## config.mk

```make
export PLATFORM = asap7
export DESIGN_NAME = memory_sequencer_flat
export DESIGN_NICKNAME = d
export VERILOG_FILES = /design/src/rtl/memory_sequencer_if.sv /design/src/rtl/memory_sequencer.sv /design/src/flat_wrapper.sv
export SDC_FILE = /design/constraint.sdc
export NUM_CORES = 1
export LEC_CHECK = 0
export BUFFER_PORTS_ARGS = -buffer_cell BUFx2_ASAP7_75t_R
export CAP_MARGIN = 20
export CORE_MARGIN = 1.5
export CORE_UTILIZATION = 35
export CORNER = TC
export CTS_BUF_LIST = BUFx8_ASAP7_75t_R
export DETAILED_ROUTE_END_ITERATION = 7
export SYNTH_ARGS = -nofsm -noshare
export SYNTH_HDL_FRONTEND = slang
export SYNTH_SLANG_ARGS = --single-unit
```

## constraint.sdc

```tcl
# times in ps, capacitances in fF
create_clock -name clk_in -period 500 [get_ports clk_in]
set_clock_uncertainty 10 [all_clocks]
set_input_delay 100 -clock clk_in [delete_from_list [all_inputs] [get_ports clk_in]]
set_output_delay 100 -clock clk_in [all_outputs]
set_load 1 [all_outputs]
```

## src/rtl/memory_sequencer_if.sv

```systemverilog
// Instruction-stream signals between controller/memory and memory_sequencer.
// master = environment (controller and memory), slave = the sequencer.
interface memory_sequencer_if #(
  parameter int unsigned INSTRUCTION_WIDTH = 32
);
  logic [0:INSTRUCTION_WIDTH-1] instr_in;
  logic                         instr_valid_in;
  logic                         instr_ready_out;
  logic                         write_buffer_valid_in;
  logic                         abc_valid_in;
  logic [0:INSTRUCTION_WIDTH-1] mem_instr_out;
  logic                         mem_instr_valid_out;
  logic                         write_buffer_ack_out;
  logic                         busy_out;
  logic                         halted_out;
  logic                         error_out;
  logic [15:0]                  issued_count_out;

  modport master (
    output instr_in, instr_valid_in, write_buffer_valid_in, abc_valid_in,
    input  instr_ready_out, mem_instr_out, mem_instr_valid_out, write_buffer_ack_out,
           busy_out, halted_out, error_out, issued_count_out
  );

  modport slave (
    input  instr_in, instr_valid_in, write_buffer_valid_in, abc_valid_in,
    output instr_ready_out, mem_instr_out, mem_instr_valid_out, write_buffer_ack_out,
           busy_out, halted_out, error_out, issued_count_out
  );
endinterface

```

## src/rtl/memory_sequencer.sv

```systemverilog
// Buffers controller instructions and issues them to memory in order, inserting
// the WRITEB, SENDL and LOADB stalls memory needs.
module memory_sequencer #(
  parameter int unsigned INSTRUCTION_WIDTH = 32,
  parameter int unsigned FIFO_DEPTH        = 4,
  parameter int unsigned WB_TIMEOUT        = 15
) (
  input logic               clk_in,
  input logic               rst_in,
  memory_sequencer_if.slave bus
);
  localparam int unsigned PTR_W = (FIFO_DEPTH > 1) ? $clog2(FIFO_DEPTH) : 1;
  localparam int unsigned TMR_W = $clog2(WB_TIMEOUT + 1);

  typedef logic [PTR_W-1:0] ptr_t;
  typedef logic [PTR_W:0]   cnt_t;
  typedef logic [TMR_W-1:0] tmr_t;

  localparam cnt_t CNT_FULL = cnt_t'(FIFO_DEPTH);
  localparam tmr_t TMR_LAST = tmr_t'(WB_TIMEOUT - 1);

  localparam logic [3:0] OP_END    = 4'b0001;
  localparam logic [3:0] OP_SENDL  = 4'b1000;
  localparam logic [3:0] OP_LOADB  = 4'b1001;
  localparam logic [3:0] OP_WRITEB = 4'b1010;

  typedef enum logic [2:0] {
    ST_IDLE,
    ST_WB_WAIT,
    ST_SENDL_GAP,
    ST_BUF_WAIT,
    ST_HALT
  } state_t;

  state_t state, state_next;

  logic [0:INSTRUCTION_WIDTH-1] fifo_mem [FIFO_DEPTH];
  ptr_t                         wr_ptr, rd_ptr;
  cnt_t                         count;
  logic [0:INSTRUCTION_WIDTH-1] head;
  logic [3:0]                   head_op;
  logic                         fifo_empty, push, pop, issue, ack, wb_expire;
  tmr_t                         wb_timer;

  assign fifo_empty = (count == '0);
  assign head       = fifo_mem[rd_ptr];
  assign head_op    = head[0:3];

  assign bus.instr_ready_out = !rst_in && (count != CNT_FULL) && !bus.halted_out;
  assign bus.busy_out        = !fifo_empty || (state != ST_IDLE);
  assign push                = bus.instr_valid_in && bus.instr_ready_out;

  always_ff @(posedge clk_in) begin
    if (rst_in) state <= ST_IDLE;
    else        state <= state_next;
  end

  always_comb begin
    state_next = state;
    case (state)
      ST_IDLE: begin
        if (!fifo_empty) begin
          case (head_op)
            OP_END:    state_next = ST_HALT;
            OP_LOADB:  if (bus.write_buffer_valid_in) state_next = ST_BUF_WAIT;
            OP_WRITEB: state_next = ST_WB_WAIT;
            OP_SENDL:  state_next = ST_SENDL_GAP;
            default:   state_next = ST_IDLE;
          endcase
        end
      end
      ST_WB_WAIT:   if (bus.abc_valid_in || wb_expire) state_next = ST_IDLE;
      ST_SENDL_GAP: state_next = ST_IDLE;
      ST_BUF_WAIT:  state_next = ST_IDLE;
      ST_HALT:      state_next = ST_HALT;
      default:      state_next = ST_IDLE;
    endcase
  end

  // LOADB is held at the head until BUF_WAIT, giving memory a cycle to latch the line.
  always_comb begin
    issue     = 1'b0;
    pop       = 1'b0;
    ack       = 1'b0;
    wb_expire = 1'b0;
    case (state)
      ST_IDLE: begin
        if (!fifo_empty) begin
          case (head_op)
            OP_END:   pop = 1'b1;
            OP_LOADB: ;
            default: begin
              issue = 1'b1;
              pop   = 1'b1;
            end
          endcase
        end
      end
      ST_BUF_WAIT: begin
        issue = 1'b1;
        pop   = 1'b1;
        ack   = 1'b1;
      end
      ST_WB_WAIT: wb_expire = !bus.abc_valid_in && (wb_timer == TMR_LAST);
      default: ;
    endcase
  end

  always_ff @(posedge clk_in) begin
    if (rst_in) begin
      wr_ptr                   <= '0;
      rd_ptr                   <= '0;
      count                    <= '0;
      wb_timer                 <= '0;
      bus.mem_instr_out        <= '0;
      bus.mem_instr_valid_out  <= 1'b0;
      bus.write_buffer_ack_out <= 1'b0;
      bus.halted_out           <= 1'b0;
      bus.error_out            <= 1'b0;
      bus.issued_count_out     <= '0;
    end else begin
      bus.mem_instr_valid_out  <= issue;
      bus.write_buffer_ack_out <= ack;
      if (issue) begin
        bus.mem_instr_out    <= head;
        bus.issued_count_out <= bus.issued_count_out + 16'd1;
      end
      if (wb_expire) bus.error_out <= 1'b1;
      if (state_next == ST_HALT) bus.halted_out <= 1'b1;
      wb_timer <= (state == ST_WB_WAIT) ? wb_timer + 1'b1 : '0;

      if (state == ST_HALT) begin
        rd_ptr <= wr_ptr;
        count  <= '0;
      end else begin
        if (push) wr_ptr <= wr_ptr + 1'b1;
        if (pop)  rd_ptr <= rd_ptr + 1'b1;
        case ({push, pop})
          2'b10:   count <= count + 1'b1;
          2'b01:   count <= count - 1'b1;
          default: ;
        endcase
      end
    end
  end

  always_ff @(posedge clk_in) begin
    if (push) fifo_mem[wr_ptr] <= bus.instr_in;
  end
endmodule

```

## src/flat_wrapper.sv

```systemverilog
// flat-port wrapper written by rule: the top's interface ports become plain ports
module memory_sequencer_flat 
#(
  parameter int unsigned INSTRUCTION_WIDTH = 32,
  parameter int unsigned FIFO_DEPTH        = 4,
  parameter int unsigned WB_TIMEOUT        = 15
)
  (clk_in, rst_in, bus_instr_in, bus_instr_valid_in, bus_write_buffer_valid_in, bus_abc_valid_in, bus_instr_ready_out, bus_mem_instr_out, bus_mem_instr_valid_out, bus_write_buffer_ack_out, bus_busy_out, bus_halted_out, bus_error_out, bus_issued_count_out);
  memory_sequencer_if #(.INSTRUCTION_WIDTH(INSTRUCTION_WIDTH)) bus_i ();
  input logic clk_in;
  input logic rst_in;
  input wire logic [$bits(bus_i.instr_in)-1:0] bus_instr_in;
  input wire logic [$bits(bus_i.instr_valid_in)-1:0] bus_instr_valid_in;
  input wire logic [$bits(bus_i.write_buffer_valid_in)-1:0] bus_write_buffer_valid_in;
  input wire logic [$bits(bus_i.abc_valid_in)-1:0] bus_abc_valid_in;
  output wire logic [$bits(bus_i.instr_ready_out)-1:0] bus_instr_ready_out;
  output wire logic [$bits(bus_i.mem_instr_out)-1:0] bus_mem_instr_out;
  output wire logic [$bits(bus_i.mem_instr_valid_out)-1:0] bus_mem_instr_valid_out;
  output wire logic [$bits(bus_i.write_buffer_ack_out)-1:0] bus_write_buffer_ack_out;
  output wire logic [$bits(bus_i.busy_out)-1:0] bus_busy_out;
  output wire logic [$bits(bus_i.halted_out)-1:0] bus_halted_out;
  output wire logic [$bits(bus_i.error_out)-1:0] bus_error_out;
  output wire logic [$bits(bus_i.issued_count_out)-1:0] bus_issued_count_out;
  assign bus_i.instr_in = bus_instr_in;
  assign bus_i.instr_valid_in = bus_instr_valid_in;
  assign bus_i.write_buffer_valid_in = bus_write_buffer_valid_in;
  assign bus_i.abc_valid_in = bus_abc_valid_in;
  assign bus_instr_ready_out = bus_i.instr_ready_out;
  assign bus_mem_instr_out = bus_i.mem_instr_out;
  assign bus_mem_instr_valid_out = bus_i.mem_instr_valid_out;
  assign bus_write_buffer_ack_out = bus_i.write_buffer_ack_out;
  assign bus_busy_out = bus_i.busy_out;
  assign bus_halted_out = bus_i.halted_out;
  assign bus_error_out = bus_i.error_out;
  assign bus_issued_count_out = bus_i.issued_count_out;
  memory_sequencer #(.INSTRUCTION_WIDTH(INSTRUCTION_WIDTH), .FIFO_DEPTH(FIFO_DEPTH), .WB_TIMEOUT(WB_TIMEOUT)) u_core (.clk_in(clk_in), .rst_in(rst_in), .bus(bus_i));
endmodule
```

==> results of run 1 <==
## metal layers
metal  up-vias  routed length, um
M7           -                  0
M6           0                  0
M5           0                 89
M4          52                159
M3         302               1050
M2        4283               1100
M1        3312                  -
## final cells by class
type	instances	area, um^2	area share (%)
sequential	196	57.2	41.7
timing repair buffer	105	8.11	5.91
tap	138	4.02	2.93
multi-input combinational	581	56.2	41.0
clock inverter	15	3.09	2.25
inverter	127	5.58	4.07
clock buffer	17	2.97	2.17
## registers in the layout (all words and copies together) (netlist names), 2 cells and up, named ones only
signal / cells
u_core.fifo_mem: 128
u_core.state: 3
u_core.count: 3
u_core.wb_timer: 4
u_core.rd_ptr: 2
u_core.wr_ptr: 2
u_core.bus.issued_count_out: 16
u_core.bus.mem_instr_out: 32
## cell usage after synthesis
master | instances | area (um^2)
AND3x1 | 14 | 1.22
XNOR2x2 | 7 | 1.12
AND2x2 | 19 | 1.66
INVx1 | 125 | 5.47
BUFx6f | 1 | 0.146
BUFx3 | 20 | 1.75
AO221x1 | 1 | 0.146
BUFx2 | 44 | 3.21
AOI21x1 | 4 | 0.467
NAND2x1 | 75 | 6.56
AO211x2 | 4 | 0.933
DFFHQNx1 | 196 | 57.2
OR5x1 | 6 | 0.700
OR4x1 | 10 | 1.02
OA21x2 | 4 | 0.408
AO21x1 | 136 | 11.9
AO32x1 | 2 | 0.233
NOR2x1 | 133 | 11.6
NAND3x1 | 1 | 0.160
XOR2x2 | 3 | 0.481
AND4x1 | 1 | 0.102
OA211x2 | 96 | 11.2
OR3x1 | 44 | 3.85
OAI21x1 | 10 | 1.17
AND3x2 | 2 | 0.204
OR2x2 | 6 | 0.525
AND5x1 | 1 | 0.117
AOI211x1 | 1 | 0.175
XNOR2x1 | 1 | 0.175
BUFx4f | 1 | 0.117
INVx2 | 2 | 0.117
## through the flow
step | std cells | setup slack (ps) | hold WS, ps
4_1_cts | 1179 | 64.1 | 44.8
3_5_place_dp | 1147 | 66.7 | 44.8
3_3_place_gp | 1147 | 69.1 | 44.1
2_1_floorplan | 970 | 125 | 41.9
5_1_grt | 1179 | 41.9 | 38.9
6_report | 1179 | 65.3 | 41.2
## worst register-to-register path: cells and delay by family (launching register included)
kind	cells	stage delay (ps)
compound gates	4	159
buf+inv	3	124
flops	1	56
simple gates	2	73
## power breakdown
group | leakage [nW] | internal [W] | total (W) | switching [W]
registers | 44.0 | 0.000801 | 0.000930 | 0.000129
clock network | 6.16 | 0.000136 | 0.000327 | 0.000191
logic | 62.5 | 0.000538 | 0.00100 | 0.000463
total | 113 | 0.00148 | 0.00226 | 0.000783
## path summary, 6_finish.rpt
check | from | to | slack [ps] | depth (start not counted)
max | register | u_core.bus.issued_count_out[13] | 65 | 9
min | bus_instr_in[27] | u_core.fifo_mem[0][27] | 41 | 2
max reg2reg | register | u_core.bus.issued_count_out[13] | 65 | 9
min reg2reg | u_core.bus.error_out | u_core.bus.error_out | 45 | 1
## logic make-up after synthesis
family | Yosys count
AOI/OAI and AO/OA | 258
xor gates and xnor gates | 11
buffers and inverters | 193
DFF | 196
and+or+nand+nor | 312
==> results.cfg, run 1 <==
[yosys]
ys_types = 31
synth_xor_area_share_pct = 1.43
synth_comb_area_leader = simple AND/OR/NAND/NOR gates
synth_compound_area_share_pct = 21.4
ys_warn_count = 1
synth-seq-cells = 196
synth_seq_area_share_pct = 46.0
avgSynthCellArea_um2 = 0.128
netlist_area_um2 = 124
synthAdderAreaFrac_pct = 0
synth_cells = 970
yosys.area_share.simple_pct = 22.4
syn_nets = 1007

[route]
drt_iter0_drc = 201
routedWlPerCell_um = 2.03
drc = 0
wl_mm = 2.40
detail_route.vias_per_cell = 6.74
vias = 7949
firstDrtPassIters = 4
drtAntennaViolNets = 0

[worst_setup_path]
crit_path_cell_trace = BUFx3 > INVx1 > AO211x2 > AO211x2 > AOI211x1 > BUFx3 > OR3x1 > OAI21x1 > AND3x2
critPathTopFamily = compound AO/OA/AOI/OAI gates
crit_slowest_cell = AOI211x1
critPathMaxStageDelay_ps = 69
worstSetupStartpointType = register
required_ps = 542
endpoint_kind = register
arrival_ps = 477
worstSetupPathType = reg -> reg
critPathBufInv = 3
path_max_fanout = 13

[cts]
htreeDepth = 4
ctsHoldBuffers = 0
insertion_delay_ps = 71
clk_pin_slew_worst_paths_ps = 25
cts_buffers = 17
clockBufferDepth = 2
postCtsSetupRepairBufs = 0
clock-sinks = 196
cts_root_buffer = BUFx8
ctsResizeCount = 0
cts_tree = done

[timing]
maxSlewViolCount = 0
period_minus_slack_ps = 435
finalHoldViolCount = 0
fmax_mhz = 2300
tightest_slew_ps = 264
relSlewSlack_pct = 17.4
setup_tns_ps = 0
rsz0062_at_grt = no
setup_viol = 0
layout_worst_path_cycle_share_pct = 86.9

[final_layout]
final_cell_mix = DFFHQNx1 (195), AO21x1 (136), NOR2x1 (133)
n_fill_cell = 1720
final_common_cell = DFFHQNx1
drive_above_1_share_pct = 27.0
utilization_pct = 39.2
area_growth_pct = 10.5
final_nets = 1065
n_antenna_cell = 0
fin_area_um2 = 137

[global_routing]
top_usage_layer = M2
gr-usage-m3_pct = 11.0
overflow = 0
grt_max_degree = 65
grt_usage_pct = 6.11
grt_pass1_vias = 7296
grt_pass1_wl_mm = 3.78
grtUsagem2_pct = 14.9
grtUsagem4_pct = 2.18

[floorplanning]
core_area_um2 = 350
std_cell_rows = 69
fp.dieH_um = 21.8
start_util_pct = 35.5
io_pins = 91
die_x_um = 21.8
dieArea_um2 = 477

[power_and_ir_drop]
power.density_nw_per_um2 = 16500
leakage_nw = 113
design_power_total_w = 0.00226
max-vdd-ir-drop_mv = 4.43

[placement]
port_buffers = 90
placed_area_um2 = 131
routabilityCongestion = 0.540
hpwl_mm = 1.58

[min_path]
hold_path_class = in -> reg

[run_status]
status = completed

[flow_run]
maxCapViolations = 0
(Power assumes the default switching activity.)
==> run 2: changes to the inputs <==
CORE_MARGIN = 1   (was 1.5)
RECOVER_POWER = 25   (was not set)
==> run 2 against run 1 <==
Net effect: first-iteration DRC count shrank 4.5%; sequential share of layout area grew 0.20 points; combinational power is essentially flat; routed wire length decreased by 6.3%; maximum frequency up 3.7%; design area fell by 0.48%; hold slack better by 2.1 ps; setup slack improved by 15 ps; register-to-register slack better by 15 ps; via count is 0.62% lower; critical path type unchanged; largest cell class unchanged; largest power group unchanged.
==> results.cfg, run 2 (synthesis results as in run 1) <==
[worst_setup_path]
worstSetupStartpointType = register
crit_path_cell_trace = INVx2 > AO211x2 > AO211x2 > AOI211x1 > BUFx3 > OR3x1 > OAI21x1 > AND3x2
critPathMaxStageDelay_ps = 93
endpoint_kind = register
rrSetupSlack_ps = 81
path_max_fanout = 16
required_ps = 542
crit_top_cell = AO211x2
arrival_ps = 461
worstSetupPathType = reg -> reg
crit_slowest_cell = DFFHQNx3

[cts]
clockBufferDepth = 2
insertion_delay_ps = 69
ctsResizeCount = 0
clk_pin_slew_worst_paths_ps = 21
cts_buffers = 17
postCtsSetupRepairBufs = 0
cts_root_buffer = BUFx8
htreeDepth = 4
clock-sinks = 196
ctsHoldBuffers = 0
cts_tree = done

[route]
vias = 7900
drc = 0
firstDrtPassIters = 4
drtAntennaViolNets = 0
drt_iter0_drc = 192
wl_mm = 2.25
routedWlPerCell_um = 1.91
detail_route.vias_per_cell = 6.71

[floorplanning]
dieArea_um2 = 434
start_util_pct = 35.5
die_x_um = 20.8
io_pins = 91
fp.dieH_um = 20.8
core_area_um2 = 350
std_cell_rows = 69

[final_layout]
final_nets = 1064
layout.cells.non_filler = 1177
largestRegisters = u_core.fifo_mem (128), u_core.bus.mem_instr_out (32), u_core.bus.issued_count_out (16)
drive_above_1_share_pct = 26.7
final_cell_mix = DFFHQNx1 (195), AO21x1 (136), NOR2x1 (133)
utilization_pct = 39.0
largest_reg_flops = 128
n_antenna_cell = 0
top_register = u_core.fifo_mem
area_growth_pct = 9.95
final_common_cell = DFFHQNx1

[global_routing]
grt_pass1_vias = 7167
grt_max_degree = 65
overflow = 0
grt_usage_pct = 6.41
grt_pass1_wl_mm = 3.59

[run_status]
status = completed

[timing]
hold_slack_ps = 43.3
fmax_mhz = 2380
setup_viol = 0
maxSlewViolCount = 0
period_minus_slack_ps = 419
tightest_slew_ps = 201
rsz0062_at_grt = no
setup_tns_ps = 0
relSlewSlack_pct = 37.3
layout_worst_path_cycle_share_pct = 83.9
finalHoldViolCount = 0

[placement]
dp.cells = 1146
routabilityCongestion = 0.531
port_buffers = 90
hpwl_mm = 1.46

[power_and_ir_drop]
leakage_nw = 112
power.density_nw_per_um2 = 16400
max-vdd-ir-drop_mv = 5.39

[flow_run]
maxCapViolations = 0

[min_path]
hold_path_class = reg -> reg
hold_start = u_core.bus.error_out
-- run 2: cell types whose count changed in the layout (fill, tap and decap cells not counted), sizes merged --
cell	change
INV	+1
CKINVDC	-2
BUF	-1
-- run 2: final timing paths --
path	to	cells past startpoint
max reg2reg	u_core.bus.issued_count_out[13]	8
min reg2reg	u_core.bus.error_out	1
max	u_core.bus.issued_count_out[13]	8
min	u_core.bus.error_out	1
-- run 2: power breakdown --
group	internal [W]	leakage [nW]	switching [W]
sequential	0.000801	44.0	0.000129
combinational	0.000534	62.3	0.000462
clock	0.000134	5.91	0.000183
-- run 2: stage by stage --
stage | total power [W] | instance area, um^2 | worst slack, ps
after floorplan | 0.00183 | 124 | 125
after global placement | 0.00195 | 131 | 80.1
after detailed placement | 0.00195 | 131 | 77.4
after CTS | 0.00226 | 136 | 77.4
after global routing | 0.00234 | 136 | 64.1
final | 0.00224 | 136 | 80.6
-- run 2: area by class of cell --
cell class / count / area [um^2]
fill: 1729 / 214
sequential: 196 / 57.2
multi-input combinational: 581 / 56.2
timing repair buffer: 104 / 8.00
inverter: 127 / 5.58
tap: 138 / 4.02
clock buffer: 17 / 2.97
clock inverter: 14 / 2.54
-- run 2: routing by layer --
layer	part of all wire, %	global-route usage [%]	routed length, um
M7	0	0	0
M6	0	0	0
M5	3.3	2.01	75
M4	7.5	1.95	169
M3	43	11.2	964
M2	46	16.5	1040
-- run 2: critical path: cells and delay by family (launching register included) --
family                 cells  cell delay, ps
buffers and inverters      2              82
AO/OA/AOI/OAI              4             141
AND/OR/NAND/NOR            2              75
flip-flops                 1              93
